$ cat config.mk
export PLATFORM = asap7
export DESIGN_NAME = seq_magnitude_comparator
export DESIGN_NICKNAME = d
export VERILOG_FILES = /design/src/rtl/seq_magnitude_comparator_pkg.sv /design/src/rtl/seq_magnitude_comparator_chunk_compare.sv /design/src/rtl/seq_magnitude_comparator.sv
export SDC_FILE = /design/constraint.sdc
export NUM_CORES = 1
export LEC_CHECK = 0
export BUFFER_PORTS_ARGS = -buffer_cell BUFx2_ASAP7_75t_R
export CAP_MARGIN = 10
export CELL_PAD_IN_SITES_DETAIL_PLACEMENT = 1
export CELL_PAD_IN_SITES_GLOBAL_PLACEMENT = 1
export CORE_MARGIN = 1.2
export CORE_UTILIZATION = 25
export CORNER = BC
export CTS_CLUSTER_DIAMETER = 10
export CTS_CLUSTER_SIZE = 25
export DETAILED_ROUTE_END_ITERATION = 10
export PLACE_DENSITY = 0.6
export SYNTH_ARGS = -nofsm -noshare
export SYNTH_HDL_FRONTEND = slang
export SYNTH_SLANG_ARGS = --single-unit
$ cat constraint.sdc
# times in ps, capacitances in fF
create_clock -name clk -period 220 [get_ports clk]
set_clock_uncertainty 10 [all_clocks]
set_input_delay 33 -clock clk [delete_from_list [all_inputs] [get_ports clk]]
set_output_delay 33 -clock clk [all_outputs]
set_load 3 [all_outputs]
$ cat src/rtl/seq_magnitude_comparator_pkg.sv
// Shared types and constants for the multi-cycle magnitude comparator.
// Result vectors are packed as {lt, eq, gt}.
package cmp_pkg;

  typedef enum logic [0:0] {
    StIdle,
    StCmp
  } cmp_state_e;

  localparam logic [2:0] ResNone = 3'b000;
  localparam logic [2:0] ResLt   = 3'b100;
  localparam logic [2:0] ResEq   = 3'b010;
  localparam logic [2:0] ResGt   = 3'b001;

  function automatic int nchunk(input int width, input int chunk);
    return width / chunk;
  endfunction

endpackage

$ cat src/rtl/seq_magnitude_comparator_chunk_compare.sv
// Combinational unsigned comparator for one CHUNK-bit slice.
module chunk_compare #(
  parameter int CHUNK = 4
) (
  input  logic [CHUNK-1:0] x,
  input  logic [CHUNK-1:0] y,
  output logic             lt,
  output logic             eq,
  output logic             gt
);

  assign lt = (x < y);
  assign eq = (x == y);
  assign gt = (x > y);

endmodule

$ cat src/rtl/seq_magnitude_comparator.sv
// Multi-cycle magnitude comparator: walks operands MS chunk first, one chunk per clock,
// stopping at the first differing chunk. Signed mode uses offset-binary so the walk is unsigned.
module seq_magnitude_comparator
  import cmp_pkg::*;
#(
  parameter int WIDTH = 16,
  parameter int CHUNK = 4,
  localparam int NCHUNK = nchunk(WIDTH, CHUNK),
  localparam int CW = $clog2(NCHUNK + 1)
) (
  input  logic             clk,
  input  logic             rst,
  input  logic             start,
  input  logic             signed_mode,
  input  logic [WIDTH-1:0] a,
  input  logic [WIDTH-1:0] b,
  output logic             busy,
  output logic             done,
  output logic             lt,
  output logic             eq,
  output logic             gt,
  output logic [CW-1:0]    cycles
);

  localparam int IW = (NCHUNK > 1) ? $clog2(NCHUNK) : 1;

  if ((WIDTH < CHUNK) || (WIDTH % CHUNK != 0)) begin : g_bad_params
    $error("WIDTH must be a non-zero multiple of CHUNK");
  end

  cmp_state_e       r_state, w_state_d;
  logic [WIDTH-1:0] r_a, w_a_d;
  logic [WIDTH-1:0] r_b, w_b_d;
  logic [IW-1:0]    r_idx, w_idx_d;
  logic [2:0]       r_res, w_res_d;
  logic [CW-1:0]    r_cycles, w_cycles_d;
  logic             r_busy, w_busy_d;
  logic             r_done, w_done_d;

  logic [CHUNK-1:0] w_a_chunk, w_b_chunk;
  logic             w_lt, w_eq, w_gt;

  assign w_a_chunk = r_a[int'(r_idx)*CHUNK +: CHUNK];
  assign w_b_chunk = r_b[int'(r_idx)*CHUNK +: CHUNK];

  chunk_compare #(
    .CHUNK(CHUNK)
  ) u_chunk_compare (
    .x (w_a_chunk),
    .y (w_b_chunk),
    .lt(w_lt),
    .eq(w_eq),
    .gt(w_gt)
  );

  always_comb begin
    w_state_d  = r_state;
    w_a_d      = r_a;
    w_b_d      = r_b;
    w_idx_d    = r_idx;
    w_res_d    = r_res;
    w_cycles_d = r_cycles;
    w_busy_d   = r_busy;
    w_done_d   = 1'b0;
    unique case (r_state)
      StIdle: begin
        if (start) begin
          // Flipping the sign bit maps two's-complement order onto unsigned order.
          w_a_d               = a;
          w_b_d               = b;
          w_a_d[WIDTH-1]      = a[WIDTH-1] ^ signed_mode;
          w_b_d[WIDTH-1]      = b[WIDTH-1] ^ signed_mode;
          w_idx_d             = IW'(NCHUNK - 1);
          w_res_d             = ResNone;
          w_cycles_d          = '0;
          w_busy_d            = 1'b1;
          w_state_d           = StCmp;
        end
      end
      StCmp: begin
        w_cycles_d = r_cycles + CW'(1);
        if (!w_eq) begin
          w_res_d   = w_lt ? ResLt : ResGt;
          w_done_d  = 1'b1;
          w_busy_d  = 1'b0;
          w_state_d = StIdle;
        end else if (r_idx == '0) begin
          w_res_d   = ResEq;
          w_done_d  = 1'b1;
          w_busy_d  = 1'b0;
          w_state_d = StIdle;
        end else begin
          w_idx_d = r_idx - IW'(1);
        end
      end
      default: begin
        w_state_d = StIdle;
        w_busy_d  = 1'b0;
      end
    endcase
  end

  always_ff @(posedge clk or posedge rst) begin
    if (rst) begin
      r_state  <= StIdle;
      r_a      <= '0;
      r_b      <= '0;
      r_idx    <= '0;
      r_res    <= ResNone;
      r_cycles <= '0;
      r_busy   <= 1'b0;
      r_done   <= 1'b0;
    end else begin
      r_state  <= w_state_d;
      r_a      <= w_a_d;
      r_b      <= w_b_d;
      r_idx    <= w_idx_d;
      r_res    <= w_res_d;
      r_cycles <= w_cycles_d;
      r_busy   <= w_busy_d;
      r_done   <= w_done_d;
    end
  end

  assign busy   = r_busy;
  assign done   = r_done;
  assign lt     = r_res[2];
  assign eq     = r_res[1];
  assign gt     = r_res[0];
  assign cycles = r_cycles;

  // Unused by design: gt from the chunk comparator is implied by !lt && !eq.
  logic w_unused;
  assign w_unused = w_gt;

endmodule

$ cat asap7_excerpts/config.mk
# Some lines of asap7/config.mk
# The design's config.mk overrides what is set with ?=.
export DONT_USE_CELLS          = *x1p*_ASAP7* *xp*_ASAP7*
export DONT_USE_CELLS          += SDF* ICG*
export IO_PLACER_H             ?= M4
export IO_PLACER_V             ?= M5
export PLACE_DENSITY ?= 0.60
export MIN_ROUTING_LAYER       ?= M2
export MIN_CLK_ROUTING_LAYER   ?= M4
export MAX_ROUTING_LAYER       ?= M7
$ cat asap7_excerpts/tech.lef
# Some lines of asap7/lef/asap7_tech_1x_201209.lef
LAYER M2
  TYPE ROUTING ;
  DIRECTION HORIZONTAL ;
  WIDTH 0.018 ;
  PITCH 0.045 0.036 ;
END M2
LAYER M3
  TYPE ROUTING ;
  DIRECTION VERTICAL ;
  PITCH 0.036 ;
  WIDTH 0.018 ;
END M3
LAYER M4
  TYPE ROUTING ;
  DIRECTION HORIZONTAL ;
  PITCH 0.048 ;
  WIDTH 0.024 ;
END M4
LAYER M5
  TYPE ROUTING ;
  DIRECTION VERTICAL ;
  PITCH 0.048 ;
  WIDTH 0.024 ;
END M5
LAYER M6
  TYPE ROUTING ;
  DIRECTION HORIZONTAL ;
  PITCH 0.064 ;
  WIDTH 0.032 ;
END M6
LAYER M7
  TYPE ROUTING ;
  DIRECTION VERTICAL ;
  PITCH 0.064 ;
  WIDTH 0.032 ;
  TYPE ROUTING ;
  DIRECTION VERTICAL ;
END M7
# Some lines of asap7/lef/asap7sc7p5t_28_R_1x_220121a.lef
SITE asap7sc7p5t
  CLASS CORE ;
  SIZE 0.054 BY 0.270 ;
END asap7sc7p5t
$ cat asap7_excerpts/setRC.tcl
# Some lines of asap7/setRC.tcl
# Resistance in kohm and capacitance in fF, per um of wire. Final timing uses extracted values instead.
set_layer_rc -layer M2 -resistance 4.62311E-02 -capacitance 1.84542E-01
set_layer_rc -layer M3 -resistance 3.63251E-02 -capacitance 1.53955E-01
set_layer_rc -layer M4 -resistance 2.03083E-02 -capacitance 1.89434E-01
set_layer_rc -layer M5 -resistance 1.93005E-02 -capacitance 1.71593E-01
set_layer_rc -layer M6 -resistance 1.18619E-02 -capacitance 1.76146E-01
set_layer_rc -layer M7 -resistance 1.25311E-02 -capacitance 1.47030E-01
set_wire_rc -signal -resistance 3.23151E-02 -capacitance 1.73323E-01
set_wire_rc -clock -resistance 5.13971E-02 -capacitance 1.44549E-01
$ cat asap7_excerpts/cells.lib
/* Parts of the Liberty data used for synthesis and timing (excerpt, values as in the source).
   Cells: for some kinds of gate, the type with the most instances after synthesis of the first run.
   Some cells of the worst setup path after synthesis of the first run are included. Delay tables
   are given for some arcs of that path, cut to the rows and columns near its slews and loads. Of an
   arc's conditions, only those that set its delay on the path are kept. Units and nominal
   conditions, the same in each file, are given once. Everything else is left out. */
/* asap7/lib/NLDM/asap7sc7p5t_AO_RVT_FF_nldm_211120.lib.gz */
library (asap7sc7p5t_AO_RVT_FF_nldm_211120) {
  delay_model : table_lookup;
  capacitive_load_unit (1,ff);
  leakage_power_unit : "1pW";
  time_unit : "1ps";
  voltage_unit : "1V";
  nom_temperature : 0;
  nom_voltage : 0.77;
  operating_conditions (PVT_0P77V_0C) {
    process : 1;
    temperature : 0;
    voltage : 0.77;
  }
  lu_table_template (delay_template_7x7_x1) {
    variable_1 : input_net_transition;
    variable_2 : total_output_net_capacitance;
  }
  cell (AO33x2_ASAP7_75t_R) {
    area : 0.1458;
    pin (Y) {
      direction : output;
      function : "(A1 * A2 * A3) + (B1 * B2 * B3)";
      max_capacitance : 92.16;
      timing () {
        related_pin : "A3";
        timing_sense : positive_unate;
        timing_type : combinational;
        when : "(A1 * A2 * B1 * !B2 * !B3)";
        cell_rise (delay_template_7x7_x1) {
          index_1 ("10, 20, 40");
          index_2 ("1.44, 2.88");
          values ( \
            "23.7222, 26.8132", \
            "25.0497, 28.1388", \
            "27.2322, 30.3778" \
          );
        }
      }
    }
    pin (A1) {
      direction : input;
      capacitance : 0.545852;
      rise_capacitance : 0.540959;
      fall_capacitance : 0.545852;
    }
    pin (A2) {
      direction : input;
      capacitance : 0.48147;
      rise_capacitance : 0.48147;
      fall_capacitance : 0.478782;
    }
    pin (A3) {
      direction : input;
      capacitance : 0.514887;
      rise_capacitance : 0.514887;
      fall_capacitance : 0.511435;
    }
    pin (B1) {
      direction : input;
      capacitance : 0.579361;
      rise_capacitance : 0.578952;
      fall_capacitance : 0.579361;
    }
    pin (B2) {
      direction : input;
      capacitance : 0.521092;
      rise_capacitance : 0.521092;
      fall_capacitance : 0.514242;
    }
    pin (B3) {
      direction : input;
      capacitance : 0.542474;
      rise_capacitance : 0.542474;
      fall_capacitance : 0.534776;
    }
  }
}
/* asap7/lib/NLDM/asap7sc7p5t_INVBUF_RVT_FF_nldm_220122.lib.gz */
library (asap7sc7p5t_INVBUF_RVT_FF_nldm_211120) {
  lu_table_template (delay_template_7x7_x1) {
    variable_1 : input_net_transition;
    variable_2 : total_output_net_capacitance;
  }
  cell (BUFx3_ASAP7_75t_R) {
    area : 0.08748;
    pin (Y) {
      direction : output;
      function : "A";
      max_capacitance : 92.16;
      timing () {
        related_pin : "A";
        timing_sense : positive_unate;
        timing_type : combinational;
        cell_fall (delay_template_7x7_x1) {
          index_1 ("20, 40");
          index_2 ("2.88, 5.76, 11.52");
          values ( \
            "18.4813, 21.196, 26.0084", \
            "23.1935, 26.0286, 30.9357" \
          );
        }
      }
    }
    pin (A) {
      direction : input;
      capacitance : 0.693513;
      rise_capacitance : 0.693366;
      fall_capacitance : 0.693513;
    }
  }
  cell (INVx1_ASAP7_75t_R) {
    area : 0.04374;
    leakage_power () {
      value : 32.6162;
    }
    pin (Y) {
      direction : output;
      function : "!A";
      max_capacitance : 46.08;
    }
    pin (A) {
      direction : input;
      capacitance : 0.683716;
      rise_capacitance : 0.683678;
      fall_capacitance : 0.683716;
    }
  }
}
/* asap7/lib/NLDM/asap7sc7p5t_OA_RVT_FF_nldm_211120.lib.gz */
library (asap7sc7p5t_OA_RVT_FF_nldm_211120) {
  lu_table_template (delay_template_7x7_x1) {
    variable_1 : input_net_transition;
    variable_2 : total_output_net_capacitance;
  }
  cell (OA21x2_ASAP7_75t_R) {
    area : 0.10206;
    leakage_power () {
      value : 118.393;
    }
    pin (Y) {
      direction : output;
      function : "(A1 * B) + (A2 * B)";
      max_capacitance : 92.16;
    }
    pin (A1) {
      direction : input;
      capacitance : 0.618357;
      rise_capacitance : 0.61012;
      fall_capacitance : 0.618357;
    }
    pin (A2) {
      direction : input;
      capacitance : 0.64849;
      rise_capacitance : 0.64849;
      fall_capacitance : 0.648421;
    }
    pin (B) {
      direction : input;
      capacitance : 0.636321;
      rise_capacitance : 0.636321;
      fall_capacitance : 0.629252;
    }
  }
  cell (OAI21x1_ASAP7_75t_R) {
    area : 0.11664;
    pin (Y) {
      direction : output;
      function : "(!A1 * !A2) + (!B)";
      max_capacitance : 46.08;
      timing () {
        related_pin : "A2";
        timing_sense : negative_unate;
        timing_type : combinational;
        cell_rise (delay_template_7x7_x1) {
          index_1 ("20, 40");
          index_2 ("2.88, 5.76, 11.52");
          values ( \
            "16.8088, 24.1873, 38.8103", \
            "20.5735, 28.794, 43.4584" \
          );
        }
      }
    }
    pin (A1) {
      direction : input;
      capacitance : 1.23921;
      rise_capacitance : 1.23921;
      fall_capacitance : 1.22492;
    }
    pin (A2) {
      direction : input;
      capacitance : 1.07892;
      rise_capacitance : 1.07761;
      fall_capacitance : 1.07892;
    }
    pin (B) {
      direction : input;
      capacitance : 1.37889;
      rise_capacitance : 1.37827;
      fall_capacitance : 1.37889;
    }
  }
}
/* asap7/lib/NLDM/asap7sc7p5t_SIMPLE_RVT_FF_nldm_211120.lib.gz */
library (asap7sc7p5t_SIMPLE_RVT_FF_nldm_250407) {
  lu_table_template (delay_template_7x7) {
    variable_1 : input_net_transition;
    variable_2 : total_output_net_capacitance;
  }
  cell (NAND2x1_ASAP7_75t_R) {
    area : 0.08748;
    cell_leakage_power : 73.0228;
    leakage_power () {
      value : 73.0228;
    }
    pin (Y) {
      direction : output;
      function : "(!A) + (!B)";
      max_capacitance : 46.08;
      timing () {
        related_pin : "A";
        timing_sense : negative_unate;
        timing_type : combinational;
        cell_rise (delay_template_7x7) {
          index_1 ("10, 20");
          index_2 ("0.72, 1.44");
          values ( \
            "9.39398, 11.4082", \
            "12.2943, 14.6909" \
          );
        }
      }
    }
    pin (A) {
      direction : input;
      capacitance : 1.07898;
      rise_capacitance : 1.07898;
      fall_capacitance : 1.04531;
    }
    pin (B) {
      direction : input;
      capacitance : 1.08055;
      rise_capacitance : 1.07894;
      fall_capacitance : 1.08055;
    }
  }
  cell (NOR2x1_ASAP7_75t_R) {
    area : 0.08748;
    pin (Y) {
      direction : output;
      function : "(!A * !B)";
      max_capacitance : 46.08;
      timing () {
        related_pin : "A";
        timing_sense : negative_unate;
        timing_type : combinational;
        cell_fall (delay_template_7x7) {
          index_1 ("5, 10");
          index_2 ("1.44, 2.88, 5.76, 11.52");
          values ( \
            "8.75091, 12.1944, 18.948, 32.341", \
            "10.2766, 13.7406, 20.5226, 33.9263" \
          );
        }
      }
    }
    pin (A) {
      direction : input;
      capacitance : 1.08944;
      rise_capacitance : 1.05275;
      fall_capacitance : 1.08944;
    }
    pin (B) {
      direction : input;
      capacitance : 1.10419;
      rise_capacitance : 1.10419;
      fall_capacitance : 1.10223;
    }
  }
  cell (OR5x2_ASAP7_75t_R) {
    area : 0.13122;
    pin (Y) {
      direction : output;
      function : "(A) + (B) + (C) + (D) + (E)";
      max_capacitance : 92.16;
      timing () {
        related_pin : "C";
        timing_sense : positive_unate;
        timing_type : combinational;
        cell_fall (delay_template_7x7) {
          index_1 ("5, 10, 20");
          index_2 ("2.88, 5.76, 11.52");
          values ( \
            "40.5522, 46.278, 55.4928", \
            "41.5247, 47.2484, 56.4895", \
            "43.3078, 49.0328, 58.2535" \
          );
        }
      }
    }
    pin (A) {
      direction : input;
      capacitance : 0.567263;
      rise_capacitance : 0.567263;
      fall_capacitance : 0.565762;
    }
    pin (B) {
      direction : input;
      capacitance : 0.522543;
      rise_capacitance : 0.511176;
      fall_capacitance : 0.522543;
    }
    pin (C) {
      direction : input;
      capacitance : 0.520554;
      rise_capacitance : 0.508496;
      fall_capacitance : 0.520554;
    }
    pin (D) {
      direction : input;
      capacitance : 0.52043;
      rise_capacitance : 0.507623;
      fall_capacitance : 0.52043;
    }
    pin (E) {
      direction : input;
      capacitance : 0.562403;
      rise_capacitance : 0.54886;
      fall_capacitance : 0.562403;
    }
  }
}
/* asap7/lib/NLDM/asap7sc7p5t_SEQ_RVT_FF_nldm_220123.lib */
library (asap7sc7p5t_SEQ_RVT_FF_nldm_220123) {
  lu_table_template (delay_template_7x7) {
    variable_1 : input_net_transition;
    variable_2 : total_output_net_capacitance;
  }
  cell (DFFASRHQNx1_ASAP7_75t_R) {
    area : 0.37908;
    leakage_power () {
      value : 190.671;
    }
    pin (QN) {
      direction : output;
      function : "IQN";
      max_capacitance : 46.08;
      timing () {
        related_pin : "CLK";
        timing_sense : non_unate;
        timing_type : rising_edge;
        cell_fall (delay_template_7x7) {
          index_1 ("5, 10, 20");
          index_2 ("2.88, 5.76, 11.52");
          values ( \
            "46.7566, 56.3899, 71.9257", \
            "48.2945, 57.9249, 73.4601", \
            "51.0991, 60.73, 76.2625" \
          );
        }
      }
    }
    pin (CLK) {
      direction : input;
      capacitance : 0.503152;
      rise_capacitance : 0.503152;
      fall_capacitance : 0.502958;
    }
    pin (D) {
      direction : input;
      capacitance : 0.623429;
      rise_capacitance : 0.623429;
      fall_capacitance : 0.620511;
    }
    pin (RESETN) {
      direction : input;
      capacitance : 0.802909;
      rise_capacitance : 0.802909;
      fall_capacitance : 0.800303;
    }
    pin (SETN) {
      direction : input;
      capacitance : 1.16446;
      rise_capacitance : 1.16211;
      fall_capacitance : 1.16446;
    }
    ff (IQN,IQNN) {
      clear : "!SETN";
      clocked_on : "CLK";
      next_state : "!D";
      preset : "!RESETN";
    }
  }
}
The excerpt's cells in the synthesized netlist of the first run

Cells by type:

| library cell                  | count | total area (um^2) |
|---|---|---|
| NAND2x1                       | 46    | 4.024 |
| DFFASRHQNx1                   | 43    | 16.300 |
| OA21x2                        | 36    | 3.674 |
| INVx1                         | 25    | 1.094 |
| NOR2x1                        | 6     | 0.525 |
| OAI21x1                       | 5     | 0.583 |
| AO33x2                        | 1     | 0.146 |
| OR5x2                         | 1     | 0.131 |
| BUFx3                         | 1     | 0.087 |
| types not in the excerpt (21) | 66    | 7.071 |
| all cells                     | 230   | 33.636 |

Worst setup path after synthesis of the first run, arc by arc

Ideal clock, no wire load.

Path type: register -> register
Launch clock arrival: 0.0 ps

Arc by arc:

| library cell | timing arc | transitions | slew at the input (ps) | output load (fF) | arc delay (ps) |
|---|---|---|---|---|---|
| DFFASRHQNx1  | CLK->QN    | rise->fall  | 0.0                    | 3.86             | 48.5 |
| BUFx3        | A->Y       | fall->fall  | 31.5                   | 8.03             | 25.9 |
| NAND2x1      | A->Y       | fall->rise  | 17.0                   | 0.44             | 10.5 |
| OA211x2      | B->Y       | rise->rise  | 10.5                   | 1.05             | 20.3 |
| NOR2x1       | A->Y       | rise->fall  | 9.2                    | 3.43             | 14.8 |
| AO22x1       | B2->Y      | fall->fall  | 21.4                   | 0.52             | 21.3 |
| OR5x2        | C->Y       | fall->fall  | 7.3                    | 3.82             | 42.9 |
| OAI21x1      | A2->Y      | fall->rise  | 20.5                   | 3.01             | 17.2 |
| AO33x2       | A3->Y      | rise->rise  | 24.6                   | 0.62             | 23.8 |

Arrival time: 225.2 ps
Required time: 195.1 ps
Slack: -30.1 ps

==> results of run 1 <==
==> layer usage <==
metal	part of all wire	GRT usage	vias up	routed length, µm
M5	0.038	0.0176	0	27
M7	0	0	-	0
M4	0.072	0.0233	27	52
M6	0	0	0	0
M1	-	-	1021	-
M2	0.43	0.109	1408	307
M3	0.46	0.0896	79	332
==> layout by cell type, fill, tap and decap left out, types with 2 or more instances in the layout <==
master and instances:
AND2x2 7, OA211x2 11, OR2x2 5, BUFx3 32, OA221x2 2, XOR2x2 2
AOI22x1 2, NOR2x1 6, OAI21x1 5, NAND2x1 45, AO32x1 2, TIEHIx1 43
DFFASRHQNx1 43, AO21x1 7, BUFx4 5, AO21x2 4, AND3x1 2, BUFx2 75
OA21x2 36, BUFx6f 6, INVx1 24, OA22x2 2
==> where the power goes <==
part / internal [W] / switching [W] / total [W]
Combinational: 0.000737 / 0.000569 / 0.00131
Sequential: 0.000520 / 0.000114 / 0.000633
Clock: 0.000106 / 0.0000955 / 0.000201
==> cell usage after synthesis (2+ instances only) <==
cell type	count
NAND2x1	46
OA22x2	2
AO21x1	8
NOR2x1	6
OA211x2	11
AOI22x1	2
AO32x1	2
OAI21x1	5
INVx1	25
BUFx2	10
AND3x1	2
XOR2x2	2
AND2x2	8
AO21x2	3
OA21x2	36
OR2x2	5
DFFASRHQNx1	43
OA221x2	2
==> state kept, by name, indices dropped and copies added, names as in the netlist <==
name and flops:
busy 1, cycles 3, done 1, r_a 16, r_b 16, r_idx 2, r_res 3, r_state 1
==> area by class of cell <==
class                           instances  area (µm²)  share of cell area
Timing Repair Buffer                  113        9.14               0.194
Tap cell                               84        2.45              0.0519
Clock buffer                            7       0.919              0.0195
Inverter                               25        1.11              0.0235
Sequential cell                        43        16.3               0.346
Multi-Input combinational cell        149        15.4               0.326
Tie cell                               43        1.88              0.0399
==> worst reg2reg max path: cells and delay by family, from the launching register on <==
family,cells,stage delay [ps]
flip-flops,1,52
buffers and inverters,1,22
AO/OA/AOI/OAI,5,109
AND/OR/NAND/NOR,2,57
==> cell families (layout without fill, tap and decap cells) <==
logic type               Yosys count  after routing
flip-flops                        43             43
adder cells (fa/ha/maj)            1              1
XOR/XNOR                           2              2
AND/OR/NAND/NOR                   70             70
other                              1             43
buffers and inverters             37            145
AO/OA/AOI/OAI                     76             76
==> metrics by stage <==
step	instance area (µm²)	hold slack, ps	util
floorplan	35.5	27.2	-
global placement	43.8	30.0	0.334
detailed placement	43.8	29.8	0.334
CTS	47.0	1.25	0.359
global route	47.2	0.349	0.360
finish	47.2	2.47	0.360
==> final timing paths <==
kind	start	end	slack [ps]
min in group asynchronous	rst	r_a[13]$_DFFE_PP0P_	7
worst min-delay path	start	cycles[2]$_DFFE_PP0P_	2
worst max-delay path	r_idx[0]$_DFFE_PP0P_	r_res[0]$_DFFE_PP0P_	-43
worst max register to register	r_idx[0]$_DFFE_PP0P_	r_res[0]$_DFFE_PP0P_	-43
max in group asynchronous	rst	r_b[10]$_DFFE_PP0P_	167
worst min register to register	busy$_DFFE_PP0P_	busy$_DFFE_PP0P_	29
==> repair_timing <==
action / CTS / global route
pin swaps: 0 / 0
setup endpoints to repair: 8 / 8
gates resized for setup: 4 / 0
endpoints found under the hold margin: 30 / 2
hold buffers: 30 / 2
==> results.json, run 1 <==
{
  "status": "complete, but fails checks",
  "violations": "setup timing",
  "grt_overflow": 0,
  "vias": 2535,
  "grt_first_pass_wirelength_mm": 1.20,
  "syn_to_final_growth_pct": 40.2,
  "postCtsSetupBuffers": 0,
  "rsz0062_at_grt": "yes",
  "whs_path_depth": 3,
  "end_kind": "flop",
  "die_h_um": 14.0,
  "yosys_warnings": 1,
  "fin_tns_setup_ps": -223,
  "max-cap-violations": 0,
  "slowest_stage": "DFFASRHQNx1",
  "seq_area_frac_synth": 0.485,
  "crit_chain": "BUFx6f -> AND2x4 -> AO21x1 -> OA221x2 -> AO21x1 -> OR5x2 -> OAI21x1 -> AO33x2",
  "place_ws_ps": -38.5,
  "vias_per_cell": 5.46,
  "drive_above_1_share": 0.516,
  "crit_path_max_incr_delay_ps": 52,
  "fin_crit_sh": 1.19,
  "timing.fmax_ghz": 3.81,
  "start_util": 0.257,
  "fin_ws_ps": -42.6,
  "synthArstFlopShare": 1.00,
  "ys_seq_elements": 43,
  "drt_wl_total_um": 720,
  "syn_avg_cell_area_um2": 0.146,
  "drtAntennaViolNets": 0,
  "yosys.area.top_type": "DFFASRHQNx1",
  "min_period_ps": 263,
  "wire_per_inst_um": 1.55,
  "netlist.area_leader.share": 0.485,
  "root_buffer": "BUFx4",
  "finalHoldViolations": 0,
  "antennaDiodeCount": 0,
  "ios": 44,
  "row_count": 42,
  "synth_cells": 230,
  "path_clk_slew_ps": 18,
  "critical_path_peak_fanout": 12,
  "dieWidth_um": 14.0,
  "die_area_um2": 196,
  "cts_max_level": 2,
  "nFillCells": 798,
  "crit_type": "flop to flop",
  "gp_congestion": 0.519,
  "cts_buffers": 5,
  "firstDrtPassIters": 2,
  "ir_worst_vdd_uv": 6670,
  "critical-path-top-delay-family": "compound AO/OA/AOI/OAI gates",
  "synthAdderAreaFrac": 0.00390,
  "fin_cells": 464,
  "hold_class": "input pin to flop",
  "fp.coreArea_um2": 131,
  "max_slew_margin": 0.671,
  "power_w": 0.00214,
  "synth-xor-area-share": 0.00954,
  "clock_latency_ps": 44,
  "synth_ff_type": "DFFASRHQNx1",
  "setup_viol": 8,
  "critPathMostFrequentCell": "AO21x1",
  "dp_cells": 425,
  "slew_violations": 0,
  "grt_pass1_vias": 2532,
  "hpwl_um": 522,
  "r2r_cells": 8,
  "critical_path_buf_inv_count": 1,
  "synth.area.top_cells": "DFFASRHQNx1, NAND2x1, OA21x2",
  "synth_simple_gate_area_share": 0.184,
  "drc": 0,
  "cts_tree": "built",
  "synth_comb_area_leader": "compound AO/OA/AOI/OAI gates",
  "grt_max_degree": 44,
  "arrival_ps": 283,
  "required_ps": 240,
  "clockBufferDepth": 2,
  "leakagePower_nw": 24.0,
  "nNetsFinal": 416,
  "drt_iter0_markers": 64,
  "grt_usage": 0.0487,
  "synth_area_um2": 33.6,
  "synth-compound-area-share": 0.256,
  "cp.depth": 8,
  "power_density_mw_per_mm2": 45400,
  "setup.worst_path.start_class": "flop",
  "tightest_slew_ps": 105,
  "io_buffers": 43,
  "clock_sinks": 43,
  "ys_types": 30
}
No activity file was read; power rests on OpenSTA's default activity.
==> inputs of run 2 (changes only) <==
--- a/config.mk
+++ b/config.mk
@@ -5,6 +5,7 @@
 export SDC_FILE = /design/constraint.sdc
 export NUM_CORES = 1
 export LEC_CHECK = 0
+export ABC_AREA = 1
 export BUFFER_PORTS_ARGS = -buffer_cell BUFx2_ASAP7_75t_R
 export CAP_MARGIN = 10
 export CELL_PAD_IN_SITES_DETAIL_PLACEMENT = 1
@@ -15,7 +16,7 @@
 export CTS_CLUSTER_DIAMETER = 10
 export CTS_CLUSTER_SIZE = 25
 export DETAILED_ROUTE_END_ITERATION = 10
-export PLACE_DENSITY = 0.6
+export PLACE_DENSITY = 0.59
 export SYNTH_ARGS = -nofsm -noshare
 export SYNTH_HDL_FRONTEND = slang
 export SYNTH_SLANG_ARGS = --single-unit
==> results.json, run 2 <==
{
  "end_kind": "flop",
  "yosysMostFrequentCell": "NOR2x1",
  "hold_ws_ps": 1.78,
  "start_util": 0.256,
  "violations": "setup timing",
  "max_slew_margin": 0.681,
  "syn_to_final_growth_pct": 31.8,
  "synth.area.top_cells": "DFFASRHQNx1, NOR2x1, AO21x1",
  "final_common_cell": "BUFx2",
  "nNetsFinal": 418,
  "slowest_stage": "DFFASRHQNx1",
  "multi_input_area_um2": 17.8,
  "hpwl_um": 547,
  "grt_pass1_vias": 2619,
  "status": "complete, but fails checks",
  "dieWidth_um": 14.5,
  "postLayoutCellArea_um2": 48.0,
  "setup_viol": 7,
  "critical-path-top-delay-family": "compound AO/OA/AOI/OAI gates",
  "required_ps": 240,
  "crit_chain": "BUFx6f -> AOI21x1 -> OAI21x1 -> NAND2x2 -> XOR2x2 -> NOR2x1 -> NAND2x1 -> AOI21x1 -> NAND2x1 -> AOI21x1",
  "grt_usage": 0.0458,
  "drt_iter0_markers": 41,
  "clock_latency_ps": 43,
  "grt_max_degree": 44,
  "rsz0062_at_grt": "yes",
  "ys_seq_elements": 43,
  "firstDrtPassIters": 2,
  "fin_ws_ps": -12.8,
  "clock_sinks": 43,
  "timing.fmax_ghz": 4.30,
  "dpl_cell_area_um2": 44.1,
  "clockBufferDepth": 2,
  "slew_violations": 0,
  "drt_wl_total_um": 723,
  "die_area_um2": 209,
  "tightest_slew_ps": 102,
  "fin_crit_sh": 1.06,
  "root_buffer": "BUFx4",
  "vias": 2447,
  "critical_path_peak_fanout": 19,
  "crit_type": "flop to flop",
  "synth_comb_area_leader": "simple AND/OR/NAND/NOR gates",
  "wire_per_inst_um": 1.54,
  "ys_types": 24,
  "fin_cells": 469,
  "drive_above_1_share": 0.344,
  "finalHoldViolations": 0,
  "fp.coreArea_um2": 142,
  "ir_worst_vdd_uv": 6460,
  "synthAdderAreaFrac": 0,
  "synth_ff_type": "DFFASRHQNx1",
  "row_count": 44,
  "synth-compound-area-share": 0.187,
  "die_h_um": 14.5,
  "yosys.area.top_type": "DFFASRHQNx1",
  "max-cap-violations": 0,
  "power_density_mw_per_mm2": 42400,
  "path_clk_slew_ps": 18,
  "seq_area_frac_synth": 0.447,
  "leakagePower_nw": 23.7,
  "seq_area_um2": 16.3,
  "synth_cells": 250,
  "setup.worst_path.start_class": "flop",
  "grt_overflow": 0,
  "grt_first_pass_wirelength_mm": 1.24,
  "antennaDiodeCount": 0,
  "critical_path_buf_inv_count": 1,
  "ios": 44,
  "arrival_ps": 253,
  "synth-xor-area-share": 0.0452,
  "dp_cells": 425,
  "vias_per_cell": 5.22,
  "io_buffers": 43,
  "synthArstFlopShare": 1.00,
  "yosys_warnings": 1,
  "gp_congestion": 0.507,
  "nFillCells": 831,
  "cts_buffers": 5,
  "drc": 0,
  "critPathMostFrequentCell": "AOI21x1",
  "layout_common_cells": "BUFx2, NOR2x1, DFFASRHQNx1, TIEHIx1, AO21x1",
  "drtAntennaViolNets": 0,
  "synth_area_um2": 36.5,
  "min_period_ps": 233,
  "netlist.area_leader.share": 0.447,
  "cts_tree": "built",
  "synth_simple_gate_area_share": 0.252,
  "crit_path_max_incr_delay_ps": 45,
  "synthTopCellsByCount": "NOR2x1, DFFASRHQNx1, AO21x1, NAND2x1, INVx1",
  "layout_top_registers": "r_a x16, r_b x16",
  "syn_avg_cell_area_um2": 0.146,
  "hold_class": "input pin to flop",
  "cts_max_level": 2
}
==> run 2: changes by cell type in the layout (fill, tap and decap cells not counted), sizes merged, moves of 4 or more <==
| cell | before | now |
|---|---|---|
| XOR2 | 2 | 6 |
| BUF | 120 | 102 |
| OA211 | 11 | 1 |
| AO21 | 11 | 38 |
| AND2 | 8 | 2 |
| OR2 | 5 | 0 |
| AOI21 | 1 | 11 |
| OA21 | 36 | 1 |
| INV | 25 | 20 |
| NOR2 | 6 | 56 |
| XNOR2 | 0 | 4 |
| NAND2 | 46 | 31 |
| OAI21 | 5 | 17 |
==> run 2: what timing repair did <==
| action | CTS | global route |
|---|---|---|
| pin swaps | 7 | 7 |
| hold buffers | 29 | 0 |
| resized for setup | 7 | 1 |
| setup buffers | 8 | 1 |
| setup endpoints to repair | 8 | 7 |
| hold endpoints to repair | 29 | 0 |
==> run 2: stage by stage <==
| step | TNS, ps | worst slack (ps) | utilization | total power, W |
|---|---|---|---|---|
| after global placement | -108 | -17.5 | 0.309 | 0.00184 |
| after CTS | -59.8 | -10.1 | 0.336 | 0.00205 |
| after global routing | -117 | -18.6 | 0.337 | 0.00213 |
| after floorplan | -27.8 | -6.09 | - | 0.00167 |
| final | -75.0 | -12.8 | 0.337 | 0.00204 |
| after detailed placement | -126 | -20.6 | 0.309 | 0.00185 |
==> run 2: power breakdown <==
group	total, W	internal [W]	leakage, nW	switching, W
registers	0.000641	0.000502	4.92	0.000139
clock network	0.000150	0.0000607	0.424	0.0000898
logic	0.00125	0.000598	18.3	0.000650
==> run 2: layer usage <==
layer	global-route usage	vias up	wire length, µm
M7	0	-	0
M6	0	0	0
M5	0.0159	0	29
M4	0.0171	25	41
M3	0.0896	72	342
M2	0.101	1346	310
M1	-	1004	-
==> run 2: cell type report <==
class	instances	share of cell area
Multi-Input combinational cell	173	0.371
Inverter	20	0.0194
Tap cell	88	0.0534
Clock buffer	6	0.0121
Tie cell	43	0.0392
Timing Repair Buffer	96	0.165
Sequential cell	43	0.339
==> run 2: final timing paths <==
check                                startpoint              endpoint  slack [ps]  cells after the start
setup / recovery           r_idx[1]$_DFFE_PP0P_  r_idx[0]$_DFFE_PP0P_         -13                     10
hold reg to reg            r_res[1]$_DFFE_PP0P_  r_res[1]$_DFFE_PP0P_          28                      1
hold / removal                            b[12]   r_b[12]$_DFFE_PP0P_           2                      3
max in group asynchronous                   rst  r_idx[1]$_DFFE_PP0P_         167                      3
setup reg to reg           r_idx[1]$_DFFE_PP0P_  r_idx[0]$_DFFE_PP0P_         -13                     10
min in group asynchronous                   rst   r_b[15]$_DFFE_PP0P_          10                      3
==> run 2: worst register-to-register path, stage delays in order (launching register included) <==
cell	delay, ps
DFFASRHQNx1	45
BUFx6f	23
AOI21x1	27
OAI21x1	16
NAND2x2	15
XOR2x2	22
NOR2x1	8
NAND2x1	8
AOI21x1	22
NAND2x1	15
AOI21x1	11
==> run 2: logic make-up after synthesis <==
family,count (synthesis)
and+or+nand+nor,95
other,1
DFF,43
buffers and inverters,33
AOI/OAI and AO/OA,68
xor gates and xnor gates,10
==> inputs of run 3 (changes only) <==
--- a/config.mk
+++ b/config.mk
@@ -10,7 +10,7 @@
 export CAP_MARGIN = 10
 export CELL_PAD_IN_SITES_DETAIL_PLACEMENT = 1
 export CELL_PAD_IN_SITES_GLOBAL_PLACEMENT = 1
-export CORE_MARGIN = 1.2
+export CORE_MARGIN = 1.5
 export CORE_UTILIZATION = 25
 export CORNER = BC
 export CTS_CLUSTER_DIAMETER = 10
==> results.json, run 3 (same netlist as run 2, synthesis figures left out) <==
{
  "grt_pass1_vias": 2541,
  "wire_per_inst_um": 1.54,
  "cts_max_level": 2,
  "violations": "setup timing",
  "dieWidth_um": 15.1,
  "critPathMostFrequentCell": "OAI21x1",
  "setup.worst_path.start_class": "flop",
  "tightest_slew_ps": 104,
  "crit_path_max_incr_delay_ps": 44,
  "firstDrtPassIters": 2,
  "place_ws_ps": -19.6,
  "leakagePower_nw": 24.0,
  "drt_wl_total_um": 714,
  "clockBufferDepth": 2,
  "wl_m4_um": 37,
  "root_buffer": "BUFx4",
  "clock_sinks": 43,
  "rsz0062_at_grt": "yes",
  "fp.coreArea_um2": 143,
  "ios": 44,
  "timing.fmax_ghz": 4.29,
  "start_util": 0.255,
  "max_slew_margin": 0.676,
  "cts_tree": "built",
  "final_core_util": 0.337,
  "vias": 2421,
  "nNetsFinal": 412,
  "hpwl_um": 549,
  "die_h_um": 15.1,
  "cts_buffers": 5,
  "layout_top_registers": "r_a x16, r_b x16",
  "io_buffers": 43,
  "fin_ws_ps": -13.1,
  "arrival_ps": 253,
  "grt_first_pass_wirelength_mm": 1.21,
  "grt_max_degree": 44,
  "min_period_ps": 233,
  "p_int_w": 0.00119,
  "max-cap-violations": 0,
  "power_frac_clock": 0.097,
  "required_ps": 239,
  "syn_to_final_growth_pct": 32.3,
  "ir_worst_vdd_uv": 6510,
  "end_kind": "flop",
  "clock_latency_ps": 43,
  "grt_usage": 0.0407,
  "drc": 0,
  "sequentialPowerShare": 0.310,
  "power_density_mw_per_mm2": 42800,
  "critical_path_buf_inv_count": 3,
  "critical_path_peak_fanout": 8,
  "vias_per_cell": 5.22,
  "layout_common_cells": "BUFx2, NOR2x1, DFFASRHQNx1, TIEHIx1, AO21x1",
  "fin_crit_sh": 1.06,
  "antennaDiodeCount": 0,
  "m3_length_um": 346,
  "swShare": 0.423,
  "combPwrFrac": 0.594,
  "gp_congestion": 0.504,
  "drive_above_1_share": 0.338,
  "finalHoldViolations": 0,
  "drt_iter0_markers": 35,
  "crit_chain": "BUFx6f -> INVx5 -> BUFx12f -> NOR2x2 -> OAI21x1 -> NAND2x1 -> XNOR2x2 -> NAND2x2 -> NOR2x2 -> OAI21x1 -> OAI21x1 -> NAND2x2",
  "slowest_stage": "DFFASRHQNx1",
  "slew_violations": 0,
  "path_clk_slew_ps": 19,
  "drtAntennaViolNets": 0,
  "final_common_cell": "BUFx2",
  "critical-path-top-delay-family": "simple AND/OR/NAND/NOR gates",
  "hold_class": "input pin to flop",
  "crit_type": "flop to flop",
  "seq_area_um2": 16.3,
  "nFillCells": 835,
  "row_count": 44,
  "p_sw_w": 0.000875,
  "setup_viol": 7,
  "die_area_um2": 227,
  "grt_overflow": 0,
  "multi_input_area_um2": 17.9,
  "status": "complete, but fails checks",
  "wirelength_m2_um": 306
}
[run 3: changes by cell type in the layout (fill, tap and decap cells not counted), sizes merged]
| cell | change |
|---|---|
| BUF | -5 |
[run 3: path summary, 6_finish.rpt]
path | startpoint | to | slack [ps] | cells past startpoint
max | r_idx[0]$_DFFE_PP0P_ | r_idx[1]$_DFFE_PP0P_ | -13 | 12
min | b[1] | r_b[1]$_DFFE_PP0P_ | 3 | 3
max reg2reg | r_idx[0]$_DFFE_PP0P_ | r_idx[1]$_DFFE_PP0P_ | -13 | 12
min reg2reg | r_res[2]$_DFFE_PP0P_ | r_res[2]$_DFFE_PP0P_ | 29 | 1
max in group asynchronous | rst | r_a[0]$_DFFE_PP0P_ | 165 | 3
min in group asynchronous | rst | r_a[3]$_DFFE_PP0P_ | 7 | 3
[run 3: power by group through the flow]
| stage | clock network (W) | logic (W) | registers, W |
|---|---|---|---|
| final | 0.000199 | 0.00123 | 0.000640 |
| after global routing | 0.000213 | 0.00129 | 0.000652 |
| after global placement | 0 | 0.00119 | 0.000649 |
| after CTS | 0.000204 | 0.00124 | 0.000643 |
| after detailed placement | 0 | 0.00120 | 0.000650 |
| after floorplan | 0 | 0.00104 | 0.000630 |
[run 3: routing by layer]
layer	vias up	share of wire	GRT usage
M4	22	0.052	0.0154
M5	0	0.034	0.0115
M1	993	-	-
M3	66	0.48	0.0803
M7	-	0	0
M6	0	0	0
M2	1340	0.43	0.0906
[run 3: what timing repair did]
action	CTS	global route
gates resized for setup	9	1
hold endpoints to repair	29	1
hold buffers	29	1
endpoints found under the setup margin	8	7
setup buffers	4	0
pin swaps	14	2
[run 3: final cells by class]
cell class,instances,area share
multi-input combinational,173,0.371
sequential,43,0.338
timing repair buffer,90,0.161
tap,88,0.0532
tie,43,0.0390
inverter,20,0.0193
clock buffer,7,0.0190
[run 3: worst reg2reg max path, stage by stage, from the launching register on]
cell         delay (ps)
DFFASRHQNx1          44
BUFx6f               17
INVx5                 8
BUFx12f              15
NOR2x2               11
OAI21x1               8
NAND2x1              18
XNOR2x2              31
NAND2x2              11
NOR2x2               12
OAI21x1              15
OAI21x1              11
NAND2x2              10
[run 3: metrics by stage]
step                      cell area, µm²  std cells  hold slack (ps)  power, W  TNS (ps)
after floorplan                     38.3        292             25.9   0.00167     -27.8
after detailed placement            44.1        423             28.7   0.00185      -121
after global placement              44.1        423             28.8   0.00184      -107
after CTS                           48.1        463            0.692   0.00209     -66.2
after global routing                48.2        464            0.433   0.00216      -148
final                               48.2        464             2.71   0.00207     -82.7
